<file path="src/rtl/RAM_shared_pkg.sv">
// -----------------------------------------------------------------------------
// RAM_shared_pkg
// Parameters shared by the RAM and every block that talks to it.
//   ADDR_SIZE : width of a RAM address and of a RAM data word
//   MEM_DEPTH : number of RAM locations
// -----------------------------------------------------------------------------
package RAM_shared_pkg;

  localparam int ADDR_SIZE = 8;
  localparam int MEM_DEPTH = 256;

endpackage : RAM_shared_pkg

</file>
<file path="src/rtl/SPI_shared_pkg.sv">
// -----------------------------------------------------------------------------
// SPI_shared_pkg
// Types and constants for the SPI front end of the SPI/RAM wrapper.
//   spi_state_e : slave FSM states
//   WORD_W      : serial command word width, {cmd[1:0], payload}
//   CMD_*       : command codes carried in word bits [WORD_W-1:WORD_W-2]
// -----------------------------------------------------------------------------
package SPI_shared_pkg;

  import RAM_shared_pkg::*;

  typedef enum logic [2:0] {
    IDLE,
    CHK_CMD,
    WRITE,
    READ_ADD,
    READ_DATA
  } spi_state_e;

  localparam int WORD_W = ADDR_SIZE + 2;

  localparam logic [1:0] CMD_WR_ADDR = 2'b00;
  localparam logic [1:0] CMD_WR_DATA = 2'b01;
  localparam logic [1:0] CMD_RD_ADDR = 2'b10;
  localparam logic [1:0] CMD_RD_DATA = 2'b11;

endpackage : SPI_shared_pkg

</file>
<file path="src/rtl/spi_slave.sv">
// -----------------------------------------------------------------------------
// spi_slave
// Master-facing end of the RAM command interface. Deserialises MOSI frames
// into {cmd[1:0], payload} words, strobes each one to the RAM with rx_valid,
// and for read-data commands serialises the RAM reply MSB-first on MISO.
//
// Ports
//   clk       in   system clock, also the SPI bit clock (MOSI sampled on posedge)
//   rst_n     in   asynchronous active-low reset
//   SS_n      in   slave select, active low; a frame is one low interval
//   MOSI      in   serial command data, MSB first
//   MISO      out  registered serial read data, MSB first
//   rx_data   out  assembled command word, [WORD_W-1:WORD_W-2] cmd, rest payload
//   rx_valid  out  one-cycle strobe qualifying rx_data
//   tx_data   in   read data from the RAM
//   tx_valid  in   strobe qualifying tx_data
// -----------------------------------------------------------------------------
module spi_slave
  import RAM_shared_pkg::*;
  import SPI_shared_pkg::*;
(
  input  logic                 clk,
  input  logic                 rst_n,
  input  logic                 SS_n,
  input  logic                 MOSI,
  output logic                 MISO,
  output logic [WORD_W-1:0]    rx_data,
  output logic                 rx_valid,
  input  logic [ADDR_SIZE-1:0] tx_data,
  input  logic                 tx_valid
);

  localparam int CNT_W = $clog2(WORD_W + 1);
  localparam int TXC_W = $clog2(ADDR_SIZE);

  // rx_cnt counts received word bits; CNT_DONE means the word is complete and
  // any further MOSI bits in this frame are ignored.
  localparam logic [CNT_W-1:0] CNT_LAST = CNT_W'(WORD_W - 1);
  localparam logic [CNT_W-1:0] CNT_DONE = CNT_W'(WORD_W);
  localparam logic [TXC_W-1:0] TX_REST  = TXC_W'(ADDR_SIZE - 1);

  spi_state_e          state;
  logic [CNT_W-1:0]    rx_cnt;
  logic [WORD_W-1:0]   rx_shift;
  logic                rd_addr_received;
  logic [ADDR_SIZE-1:0] tx_shift;
  logic [TXC_W-1:0]    tx_left;
  logic                tx_taken;
  logic [WORD_W-1:0]   word_next;

  // Word as it will look once the current MOSI bit is shifted in; used on the
  // final bit so the strobed word and the flag update see the same value.
  assign word_next = {rx_shift[WORD_W-2:0], MOSI};

  // tx_left counts the reply bits still to be driven after bit 7, which goes
  // out on the same edge that latches tx_data. tx_taken limits the reply to
  // one per frame.
  always_ff @(posedge clk or negedge rst_n) begin
    if (!rst_n) begin
      state            <= IDLE;
      MISO             <= 1'b0;
      rx_data          <= '0;
      rx_valid         <= 1'b0;
      rx_cnt           <= '0;
      rx_shift         <= '0;
      rd_addr_received <= 1'b0;
      tx_shift         <= '0;
      tx_left          <= '0;
      tx_taken         <= 1'b0;
    end else begin
      rx_valid <= 1'b0;
      if (state != IDLE && SS_n) begin
        // Frame end: partial words and unsent reply bits are dropped.
        state    <= IDLE;
        rx_cnt   <= '0;
        MISO     <= 1'b0;
        tx_shift <= '0;
        tx_left  <= '0;
        tx_taken <= 1'b0;
      end else begin
        case (state)
          IDLE: begin
            if (!SS_n) begin
              state <= CHK_CMD;
            end
          end

          CHK_CMD: begin
            rx_shift <= {{(WORD_W-1){1'b0}}, MOSI};
            rx_cnt   <= CNT_W'(1);
            tx_taken <= 1'b0;
            if (!MOSI) begin
              state <= WRITE;
            end else if (!rd_addr_received) begin
              state <= READ_ADD;
            end else begin
              state <= READ_DATA;
            end
          end

          default: begin
            if (rx_cnt < CNT_DONE) begin
              rx_shift <= word_next;
              rx_cnt   <= rx_cnt + 1'b1;
              if (rx_cnt == CNT_LAST) begin
                rx_data  <= word_next;
                rx_valid <= 1'b1;
                if (word_next[WORD_W-1:WORD_W-2] == CMD_RD_ADDR) begin
                  rd_addr_received <= 1'b1;
                end else if (word_next[WORD_W-1:WORD_W-2] == CMD_RD_DATA) begin
                  rd_addr_received <= 1'b0;
                end
              end
            end else if (state == READ_DATA) begin
              if (tx_left != '0) begin
                MISO     <= tx_shift[ADDR_SIZE-1];
                tx_shift <= {tx_shift[ADDR_SIZE-2:0], 1'b0};
                tx_left  <= tx_left - 1'b1;
              end else if (tx_valid && !tx_taken) begin
                MISO     <= tx_data[ADDR_SIZE-1];
                tx_shift <= {tx_data[ADDR_SIZE-2:0], 1'b0};
                tx_left  <= TX_REST;
                tx_taken <= 1'b1;
              end else begin
                MISO <= 1'b0;
              end
            end
          end
        endcase
      end
    end
  end

endmodule : spi_slave

</file>
<file path="config.mk">
export PLATFORM = asap7
export DESIGN_NAME = spi_slave
export DESIGN_NICKNAME = d
export VERILOG_FILES = /design/src/rtl/RAM_shared_pkg.sv /design/src/rtl/SPI_shared_pkg.sv /design/src/rtl/spi_slave.sv
export SDC_FILE = /design/constraint.sdc
export NUM_CORES = 1
export LEC_CHECK = 0
export BUFFER_PORTS_ARGS = -buffer_cell BUFx2_ASAP7_75t_R
export CAP_MARGIN = 20
export CORE_MARGIN = 1.2
export CORE_UTILIZATION = 55
export CORNER = BC
export CTS_BUF_LIST = BUFx16f_ASAP7_75t_R
export DETAILED_ROUTE_END_ITERATION = 8
export PLACE_DENSITY = 0.76
export SYNTH_ARGS = -nofsm -noshare
export SYNTH_HDL_FRONTEND = slang
export SYNTH_SLANG_ARGS = --single-unit
</file>
<file path="constraint.sdc">
# times in ps, capacitances in fF
create_clock -name clk -period 440 [get_ports clk]
set_clock_uncertainty 15 [all_clocks]
set_input_delay 66 -clock clk [delete_from_list [all_inputs] [get_ports clk]]
set_output_delay 66 -clock clk [all_outputs]
set_load 0.5 [all_outputs]
</file>
Word level (Yosys, flattened, before mapping)
Index checks and enable logic that the tools add are counted.
Word-level totals
  output and inout port bits: 12
  bits in registers: 41
  input port bits: 13
Operators by class
  equal/unequal tests: 11
  muxes and demuxes: 40
  reductions and logical operators: 23
  $lt $le $gt $ge: 1
  add/sub/neg operators: 2
  bitwise operators: 3
Operator list (count)
  2-to-1 mux 8 bit: 6
  2-to-1 mux 3 bit: 10
  nonzero test 3 bit: 7
  case mux 9 bit (2 select lines): 1
  2-to-1 mux 1 bit: 17
  AND reduction 5 bit: 2
  2-to-1 mux 9 bit: 1
  2-to-1 mux 4 bit: 2
  case mux 4 bit (2 select lines): 1
  AND reduction 4 bit: 2
  inequality test 3 x 2 -> 1 bit (second input constant): 2
  case mux 3 bit (2 select lines): 1
  AND reduction 3 bit: 2
  nonzero test 2 bit: 3
  adder 4 x 1 -> 4 bit (second input constant): 1
  equality test 2 bit (second input constant): 2
  equality test 4 bit (second input constant): 1
  less-than comparator 4 bit (second input constant): 1
  inequality test 2 bit (second input constant): 2
  AND reduction 2 bit: 2
  equality test 3 x 1 -> 1 bit (second input constant): 1
  equality test 3 bit (second input constant): 1
  zero test 3 bit: 1
  inequality test 3 bit (second input constant): 1
  7 further kinds: 10

Depth between registers and ports, before layout
Gate-level depths: netlist (run 1).
  depth after elaboration: 8
  depth in mapped cells: 7
  depth with buffers taken out: 5

Least setup slack after synthesis (run 1)
Ideal clock, no wire load.
  path kind: in2reg
  start: input port SS_n
  end: register rx_data[0]
  path slack: 236.2 ps
  arrival time: 174.1 ps
  cell stages on the path: 6
  cell sequence: OR3x1 > OR3x1 > INVx1 > BUFx3 > AND2x2 > AO21x1
Between the ends
  longest elaborated chain between the ends: 3
RTL lines
  start: declaration: line spi_slave.sv:24  | input logic SS_n,
  logical AND 1 bit: line spi_slave.sv:72  | if (state != IDLE && SS_n) begin
  inverter 1 bit (no line)
  AND reduction 4 bit (no line)
  end signal: assignment: line spi_slave.sv:106  | rx_data <= word_next;
  end: declaration: line spi_slave.sv:27  | output logic [WORD_W-1:0] rx_data,
No other way between the ends.
A chain may end at the register's enable or synchronous reset.

Worst setup path after layout (run 1)
  start: register state[2]
  end: register rx_data[0]
Between the ends
  longest elaborated chain between the ends: 4
  elaborated cells between the ends (all ways): 8
  classes of those cells: 1 x eq/ne; 2 x bitwise; 5 x reduce/logical
RTL lines
  start: declaration: line spi_slave.sv:42  | spi_state_e state;
  start signal: assignment: line spi_slave.sv:60  | state <= IDLE;
  start signal: assignment: line spi_slave.sv:74  | state <= IDLE;
  start signal: assignment: line spi_slave.sv:84  | state <= CHK_CMD;
  equality test 3 x 1 -> 1 bit, or another cell as far along: line spi_slave.sv:81  | case (state)
  OR reduction 2 bit (no line) or logical AND 1 bit (tied branches)
  inverter 1 bit (no line)
  AND reduction 4 bit (no line) (*)
Every way passes the cells marked *; elsewhere a longest branch is shown, timed or not.

==> flow_metrics.py, run 1 <==
metrics = {
    "placed_design": {
        "placement.io_buffers": 24,
        "dp_cells": 307,
        "gp_congestion": 0.541,
        "dp_hpwl_um": 348,
    },
    "pwr": {
        "total_power_uw": 373,
        "power.switching_uw": 115,
        "p_comb_share_pct": 18.3,
        "p_leak_uw": 0.0168,
        "seqPwrFrac_pct": 36.4,
        "power.internal_uw": 258,
        "peakVddDrop_mv": 3.53,
        "swShare_pct": 30.9,
        "pwr-share-clk_pct": 45.3,
        "power.density_nw_per_um2": 10500,
    },
    "worst_setup_path": {
        "worst_setup_path_start_kind": "flip-flop",
        "crit_end": "rx_data[0]",
        "ff2ff_path_depth": 5,
        "reg2reg_slack_ps": 200,
        "max_stage_delay_ps": 55,
        "end_kind": "flip-flop",
        "setup.worst_path.start": "state[2]",
        "criticalPathCategory": "flip-flop to flip-flop",
        "cp_max_fo": 20,
        "crit_chain": "AND2x2 > OR3x1 > INVx1 > AND2x2 > AO21x1",
        "r2r_start": "state[2]",
        "worstPathRequired_ps": 443,
        "path_common_cell": "AND2x2",
        "arrival_ps": 243,
        "crit_path_top_delay_cell": "INVx1",
        "reg2reg_to": "rx_data[0]",
    },
    "clocking": {
        "cts_buffers": 5,
        "post_cts_resized": 0,
        "cts_num_sinks": 40,
        "clk_latency_ps": 31,
        "cts_tree": "done",
        "root_buffer": "BUFx16f",
        "cts_hold_buf": 0,
        "clkTransAtPathRegs_ps": 9,
        "htreeDepth": 2,
        "cts.path.max_buffers": 2,
        "cts_setup_buffers": 0,
    },
    "outcome": {
        "outcome": "completed",
    },
    "die": {
        "core_sq_um": 51.2,
        "die_y_um": 9.75,
        "dieArea_sq_um": 95.1,
        "die-width_um": 9.75,
        "ios": 25,
        "initial_core_util_pct": 58.1,
        "num_rows": 26,
    },
    "timing": {
        "tightest_slew_ps": 128,
        "finalHoldViolations": 0,
        "rsz0062_at_grt": "false",
        "setup_viol": 0,
        "slew_viol_final": 0,
        "relSlewSlack_pct": 60.0,
        "layout_min_cycle_time_ps": 240,
        "fin_setup_tns_ps": 0,
        "fmax_mhz": 4160,
        "period_share_pct": 54.6,
    },
    "routing": {
        "wirelength_m2_um": 187,
        "wl_m4_um": 41,
        "dr.first_iter.drc_count": 46,
        "drc_errors": 0,
        "drt-pass1-iter-count": 4,
        "vias_per_cell": 6.34,
        "drt-wirelength-per-cell_um": 1.56,
        "vias": 1998,
        "m3_wirelength_um": 240,
        "ant_nets": 0,
        "drt-total-wl_um": 490,
    },
    "finish": {
        "layout.area.seq_sq_um": 15.2,
        "final_cells": 315,
        "drive_gt1_share_pct": 24.3,
        "antenna_cells": 0,
        "n_fill_cell": 299,
        "multi_input_area_sq_um": 12.3,
        "syn_to_final_growth_pct": 19.8,
        "fin_nets": 275,
    },
    "yosys": {
        "synth_area_leaders": "DFFASRHQNx1 (51%), OR3x1 (6.2%), OAI21x1 (5.5%)",
        "synth.most_common_cell": "DFFASRHQNx1",
        "synth_ff_type": "DFFASRHQNx1",
        "yosys_warnings": 1,
        "synth_seq_cells": 40,
        "synthTopCellsByCount": "DFFASRHQNx1 (40), INVx1 (29), OR3x1 (21)",
        "async_reset_ff_share_pct": 100,
        "syn_inst": 203,
        "ys_seq_area_share_pct": 51.0,
        "ys_types": 24,
        "synth_top_area_share_pct": 51.0,
        "avgSynthCellArea_sq_um": 0.146,
        "synth_area_leader_cell": "DFFASRHQNx1",
        "synthesis.area_sq_um": 29.7,
    },
    "global_route": {
        "grt_max_degree": 41,
        "grt_overflow_total": 0,
        "grt_pass1_vias": 1814,
        "grt_pass1_wl_um": 815,
        "track_usage_pct": 6.58,
    },
    "flow_run": {
        "maxCapViolCount": 0,
    },
    "hold_path": {
        "worst_hold_path_type": "flip-flop to flip-flop",
    },
}
[cell type report]
class / count / area share (%)
sequential: 40 / 42.6
clock inverter: 3 / 0.737
multi-input combinational: 122 / 34.5
tie: 40 / 4.91
tap: 52 / 4.26
inverter: 29 / 3.56
timing repair buffer: 24 / 4.91
clock buffer: 5 / 4.50
[per-layer routing]
metal  part of all wire (%)  GRT usage, %  vias up
M1                        -             -      768
M4                      8.4          1.93       21
M5                      4.1          2.57        0
M3                       49          12.6      115
M7                        0             0        -
M6                        0             0        0
M2                       38          15.0     1094
[state kept, by name, summed over array words and instances, names as in the netlist]
signal and count:
rx_data 10, rx_valid 1, rx_cnt 4, rx_shift 9, state 3, tx_left 3
rd_addr_received 1, tx_shift 7, MISO 1, tx_taken 1
[worst min path at each step]
| stage | endpoint | slack, ps | depth (start not counted) | from |
|---|---|---|---|---|
| after CTS | rx_shift[2] | 26 | 1 | rx_shift[1] |
| after global placement | rx_shift[2] | 26 | 1 | rx_shift[1] |
| after detailed placement | rx_shift[2] | 26 | 1 | rx_shift[1] |
| after global routing | rx_shift[4] | 27 | 1 | rx_shift[3] |
| final | rx_shift[2] | 26 | 1 | rx_shift[1] |
| after floorplan | rx_shift[1] | 25 | 1 | rx_shift[0] |
[power by group through the flow]
stage | logic (uW) | clock network (uW) | registers [uW]
2_1_floorplan | 62.6 | 0 | 133
3_3_place_gp | 67.9 | 0 | 137
3_5_place_dp | 68.2 | 0 | 137
4_1_cts | 68.4 | 171 | 136
5_1_grt | 72.0 | 174 | 137
6_report | 68.1 | 169 | 136
[logic make-up (layout without fill, tap and decap cells)]
| family | after synthesis | after routing | share of synthesized area, % |
|---|---|---|---|
| other | 1 | 40 | 0.147 |
| flip-flops | 40 | 40 | 51.0 |
| AO/OA/AOI/OAI | 55 | 55 | 19.8 |
| AND/OR/NAND/NOR | 65 | 65 | 20.5 |
| buffers and inverters | 40 | 61 | 7.50 |
| XOR/XNOR | 2 | 2 | 1.08 |
[worst max-delay path, delay by kind of cell, from the launching register on]
family	cells	cell delay [ps]
AO/OA/AOI/OAI	1	11
AND/OR/NAND/NOR	3	90
buffers and inverters	1	55
flip-flops	1	52
[per-stage QoR]
step / instance area (sq um) / worst slack, ps / hold slack [ps] / utilization, %
2_1_floorplan: 31.4 / 236 / 24.9 / -
3_3_place_gp: 33.7 / 185 / 26.2 / 65.9
3_5_place_dp: 33.7 / 183 / 25.8 / 65.9
4_1_cts: 35.6 / 201 / 25.9 / 69.6
5_1_grt: 35.6 / 193 / 27.0 / 69.6
6_report: 35.6 / 200 / 25.6 / 69.6
[cells in the final DEF, fill, tap and decap left out, types with 2 or more instances in the layout]
master and instances:
TIEHIx1 40, AND3x1 4, OAI21x1 14, OA21x2 13
AND2x2 6, NAND2x1 14, BUFx2 24, AOI21x1 6
DFFASRHQNx1 40, OA211x2 9, BUFx16f 5, OR3x1 21
INVx1 29, OR4x1 3, AND4x1 10, NOR2x1 3
XNOR2x2 2, AO21x1 12
Power figures use the tool's default switching activity.
==> run 2, diff against run 1 <==
--- a/config.mk
+++ b/config.mk
@@ -8,11 +8,11 @@
 export BUFFER_PORTS_ARGS = -buffer_cell BUFx2_ASAP7_75t_R
 export CAP_MARGIN = 20
 export CORE_MARGIN = 1.2
-export CORE_UTILIZATION = 55
+export CORE_UTILIZATION = 53
 export CORNER = BC
 export CTS_BUF_LIST = BUFx16f_ASAP7_75t_R
 export DETAILED_ROUTE_END_ITERATION = 8
-export PLACE_DENSITY = 0.76
+export PLACE_DENSITY = 0.77
 export SYNTH_ARGS = -nofsm -noshare
 export SYNTH_HDL_FRONTEND = slang
 export SYNTH_SLANG_ARGS = --single-unit
==> constraint.sdc (replaced) <==
# times in ps, capacitances in fF
create_clock -name clk -period 210 [get_ports clk]
set_clock_uncertainty 15 [all_clocks]
set_input_delay 31.5 -clock clk [delete_from_list [all_inputs] [get_ports clk]]
set_output_delay 31.5 -clock clk [all_outputs]
set_load 0.5 [all_outputs]
==> flow_metrics.py, run 2 (synthesis gave the netlist of run 1 again) <==
metrics = {
    "timing": {
        "layout_min_cycle_time_ps": 204,
        "period_share_pct": 97.3,
        "rsz0062_at_grt": "false",
        "tightest_slew_ps": 129,
        "fin_setup_tns_ps": 0,
        "finalHoldViolations": 0,
        "setup_viol": 0,
        "fmax_mhz": 4890,
        "fin_ws_ps": 5.59,
        "relSlewSlack_pct": 59.8,
        "slew_viol_final": 0,
    },
    "worst_setup_path": {
        "worst_setup_path_start_kind": "flip-flop",
        "crit_path_top_delay_cell": "DFFASRHQNx1",
        "end_kind": "flip-flop",
        "worstPathRequired_ps": 212,
        "criticalPathCategory": "flip-flop to flip-flop",
        "crit_family": "simple AND/OR/NAND/NOR gates",
        "path_buf_inv": 0,
        "ff2ff_path_depth": 4,
        "cp_max_fo": 13,
        "path_depth": 4,
        "arrival_ps": 206,
        "max_stage_delay_ps": 52,
        "crit_chain": "AO21x1 > OR4x2 > NOR2x1 > OA211x2",
    },
    "placed_design": {
        "placement.io_buffers": 24,
        "gp_congestion": 0.560,
        "dp_cells": 318,
        "dp_hpwl_um": 369,
        "post-place-ws_ps": 9.95,
        "placed_cell_area_sq_um": 34.6,
    },
    "global_route": {
        "grt_overflow_total": 0,
        "grt_max_degree": 41,
        "grt_pass1_vias": 1921,
        "grt_pass1_wl_um": 843,
        "track_usage_pct": 6.59,
    },
    "pwr": {
        "p_comb_share_pct": 21.6,
        "power.switching_uw": 234,
        "p_leak_uw": 0.0179,
        "seqPwrFrac_pct": 35.0,
        "swShare_pct": 29.9,
        "peakVddDrop_mv": 6.20,
        "power.internal_uw": 548,
        "pwr-share-clk_pct": 43.4,
        "power.density_nw_per_um2": 21400,
    },
    "clocking": {
        "root_buffer": "BUFx16f",
        "cts_hold_buf": 1,
        "htreeDepth": 2,
        "cts_num_sinks": 40,
        "post_cts_resized": 0,
        "cts_setup_buffers": 0,
        "clk_latency_ps": 32,
        "cts.path.max_buffers": 2,
        "cts_buffers": 5,
        "cts_tree": "done",
        "clkTransAtPathRegs_ps": 8,
    },
    "finish": {
        "design_area_sq_um": 36.5,
        "antenna_cells": 0,
        "regMostFlops": "rx_data",
        "fin_nets": 285,
        "most-common-layout-cells": "DFFASRHQNx1 (40), TIEHIx1 (40), INVx1 (29), BUFx2 (25), OR3x1 (21)",
        "largest_reg_flops": 10,
        "final_cells": 327,
        "fin_util_pct": 67.6,
        "drive_gt1_share_pct": 27.1,
        "syn_to_final_growth_pct": 22.6,
        "reg.largest.list": "rx_data (10), rx_shift (9), tx_shift (7)",
    },
    "hold_path": {
        "worst_hold_path_type": "input pin to asynchronous set/reset pin",
    },
    "routing": {
        "drc_errors": 0,
        "vias_per_cell": 6.16,
        "drt-total-wl_um": 490,
        "ant_nets": 0,
        "drt-pass1-iter-count": 4,
        "vias": 2015,
        "drt-wirelength-per-cell_um": 1.50,
        "dr.first_iter.drc_count": 46,
    },
    "die": {
        "dieArea_sq_um": 97.8,
        "die_y_um": 9.89,
        "die-width_um": 9.89,
        "ios": 25,
        "core_sq_um": 53.9,
        "num_rows": 27,
        "initial_core_util_pct": 55.1,
    },
    "flow_run": {
        "maxCapViolCount": 0,
    },
    "outcome": {
        "outcome": "completed",
    },
}
-- run 2: cell count changes in the layout (fill, tap and decap cells not counted) --
cell   delta
INVx2     +2
BUFx3     +9
INVx4     -1
BUFx2     +1
INVx5     -1
-- run 2: final cells by class --
cell class / count / area, sq um
multi-input combinational: 122 / 12.3
clock inverter: 3 / 0.190
timing repair buffer: 34 / 2.61
fill: 296 / 17.5
tie: 40 / 1.75
tap: 54 / 1.57
inverter: 29 / 1.27
clock buffer: 5 / 1.60
sequential: 40 / 15.2
-- run 2: worst register-to-register path, delay by kind of cell (launching register included) --
| family | cells | stage delay [ps] |
|---|---|---|
| and+or+nand+nor | 2 | 74 |
| DFF | 1 | 52 |
| AOI/OAI and AO/OA | 2 | 49 |
-- run 2: path summary, 6_finish.rpt --
| check | from | end | slack, ps |
|---|---|---|---|
| worst max-delay path | rx_cnt[3] | tx_shift[2] | 6 |
| worst min-delay path | rst_n | tx_left[1] | 6 |
| worst max register to register | rx_cnt[3] | tx_shift[2] | 6 |
| worst min register to register | rx_shift[3] | rx_shift[4] | 25 |
| max in group asynchronous | rst_n | rx_data[3] | 145 |
| min in group clk | tx_data[0] | tx_shift[1] | 7 |
-- run 2: power groups by stage --
stage / clock [uW] / sequential, uW / combinational [uW]
6_report: 339 / 274 / 169
5_1_grt: 347 / 276 / 178
4_1_cts: 342 / 274 / 169
3_5_place_dp: 0 / 277 / 167
3_3_place_gp: 0 / 277 / 167
2_1_floorplan: 0 / 278 / 131
-- run 2: through the flow --
stage	hold WS [ps]	power, uW
floorplan	-0.403	409
global placement	26.3	444
detailed placement	26.3	445
CTS	6.83	784
global route	6.59	801
finish	6.40	782
-- run 2: per-layer routing --
metal  vias to the layer above  global-route usage, %  wire (um)
M1                         788                      -          -
M2                        1108                   13.9        182
M3                          95                   13.7        250
M4                          24                   1.89         35
M5                           0                   2.69         22
M6                           0                      0          0
M7                           -                      0          0
==> run 3, diff against run 2 <==
==> constraint.sdc (replaced) <==
# times in ps, capacitances in fF
create_clock -name clk -period 210 [get_ports clk]
set_clock_uncertainty 15 [all_clocks]
set_input_delay 21 -clock clk [delete_from_list [all_inputs] [get_ports clk]]
set_output_delay 21 -clock clk [all_outputs]
set_load 0.5 [all_outputs]
==> flow_metrics.py, run 3 (synthesis gave the netlist of run 1 again) <==
metrics = {
    "pwr": {
        "total_power_uw": 782,
        "p_leak_uw": 0.0179,
        "power.internal_uw": 548,
        "p_comb_share_pct": 21.6,
        "seqPwrFrac_pct": 35.0,
        "power.switching_uw": 234,
        "power.density_nw_per_um2": 21400,
        "peakVddDrop_mv": 6.20,
        "pwr-share-clk_pct": 43.4,
        "swShare_pct": 29.9,
    },
    "finish": {
        "drive_gt1_share_pct": 27.4,
        "n_fill_cell": 295,
        "most-common-layout-cells": "DFFASRHQNx1 (40), TIEHIx1 (40), INVx1 (29), BUFx2 (26), OR3x1 (21)",
        "multi_input_area_sq_um": 12.3,
        "reg.largest.list": "rx_data (10), rx_shift (9), tx_shift (7)",
        "fin_nets": 286,
        "layout.area.seq_sq_um": 15.2,
        "regMostFlops": "rx_data",
        "final_cells": 328,
        "syn_to_final_growth_pct": 22.9,
        "largest_reg_flops": 10,
        "antenna_cells": 0,
        "fin_util_pct": 67.7,
    },
    "clocking": {
        "cts_hold_buf": 2,
        "post_cts_resized": 0,
        "cts.path.max_buffers": 2,
        "htreeDepth": 2,
        "cts_setup_buffers": 0,
        "clkTransAtPathRegs_ps": 9,
        "cts_buffers": 5,
        "cts_num_sinks": 40,
        "cts_tree": "done",
        "root_buffer": "BUFx16f",
        "clk_latency_ps": 32,
    },
    "placed_design": {
        "post-place-ws_ps": 9.95,
        "dp_cells": 318,
        "placement.io_buffers": 24,
        "gp_congestion": 0.560,
        "dp_hpwl_um": 369,
    },
    "global_route": {
        "grt_pass1_wl_um": 843,
        "grt_pass1_vias": 1921,
        "grt_max_degree": 41,
        "grt_overflow_total": 0,
        "track_usage_pct": 6.59,
    },
    "worst_setup_path": {
        "end_kind": "flip-flop",
        "ff2ff_path_depth": 4,
        "reg2reg_to": "tx_shift[2]",
        "criticalPathCategory": "flip-flop to flip-flop",
        "arrival_ps": 206,
        "worst_setup_path_start_kind": "flip-flop",
        "cp_max_fo": 13,
        "reg2reg_slack_ps": 6,
        "worstPathRequired_ps": 212,
        "r2r_start": "rx_cnt[3]",
    },
    "die": {
        "die_y_um": 9.89,
        "dieArea_sq_um": 97.8,
        "num_rows": 27,
        "initial_core_util_pct": 55.1,
        "die-width_um": 9.89,
        "ios": 25,
        "core_sq_um": 53.9,
    },
    "timing": {
        "relSlewSlack_pct": 59.5,
        "slew_viol_final": 0,
        "layout_min_cycle_time_ps": 204,
        "fin_setup_tns_ps": 0,
        "period_share_pct": 97.1,
        "finalHoldViolations": 10,
        "holdWs_ps": -3.86,
        "tightest_slew_ps": 130,
        "rsz0062_at_grt": "false",
        "fmax_mhz": 4900,
        "setup_viol": 0,
        "fin_ws_ps": 6.01,
    },
    "routing": {
        "vias_per_cell": 6.25,
        "vias": 2049,
        "drt-wirelength-per-cell_um": 1.50,
        "drt-pass1-iter-count": 4,
        "m3_wirelength_um": 250,
        "ant_nets": 0,
        "drc_errors": 0,
        "drt-total-wl_um": 493,
        "wirelength_m2_um": 184,
        "wl_m4_um": 35,
        "dr.first_iter.drc_count": 48,
    },
    "hold_path": {
        "worst_hold_path_type": "input pin to asynchronous set/reset pin",
    },
    "outcome": {
        "violations": "hold timing",
        "outcome": "finished with violations",
    },
    "flow_run": {
        "maxCapViolCount": 0,
    },
}
-- run 3: cell types whose count changed in the layout (fill, tap and decap cells not counted) --
| cell | change |
|---|---|
| BUFx2 | +1 |
-- run 3: worst max path at each step --
| stage | start | endpoint | slack (ps) | cells after the start |
|---|---|---|---|---|
| after floorplan | rx_cnt[2] | tx_shift[2] | 14 | 5 |
| after global placement | rx_cnt[2] | tx_left[2] | 12 | 5 |
| after detailed placement | rx_cnt[3] | tx_shift[7] | 10 | 4 |
| after CTS | rx_cnt[3] | tx_shift[7] | 7 | 4 |
| after global routing | rx_cnt[3] | tx_shift[6] | 1 | 4 |
| final | rx_cnt[3] | tx_shift[2] | 6 | 4 |
-- run 3: per-stage QoR --
stage	cell area [sq um]	hold WS (ps)
floorplan	31.4	-10.9
global placement	34.6	22.3
detailed placement	34.6	22.6
CTS	36.5	0.317
global route	36.5	1.47
finish	36.5	-3.86
-- run 3: final cells by class --
type | count | area share (%)
timing repair buffer | 35 | 7.35
tie | 40 | 4.79
multi-input combinational | 122 | 33.7
inverter | 29 | 3.47
tap | 54 | 4.31
clock buffer | 5 | 4.39
clock inverter | 3 | 0.519
sequential | 40 | 41.5
-- run 3: critical path, cell delays in order, from the launching register on --
cell and delay [ps]:
DFFASRHQNx1 52, AO21x1 25, OR4x2 49, NOR2x1 22
OA211x2 24
-- run 3: per-layer routing --
metal | up-vias | GRT usage, % | part of all wire [%]
M7 | - | 0 | 0
M6 | 0 | 0 | 0
M5 | 0 | 2.69 | 4.5
M4 | 24 | 1.89 | 7.1
M3 | 105 | 13.7 | 51
M2 | 1130 | 13.9 | 37
M1 | 790 | - | -
-- run 3: power groups by stage --
stage	combinational (uW)	clock, uW	sequential, uW
finish	169	339	274
global route	178	347	276
CTS	169	342	274
detailed placement	167	0	277
global placement	167	0	277
floorplan	131	0	278
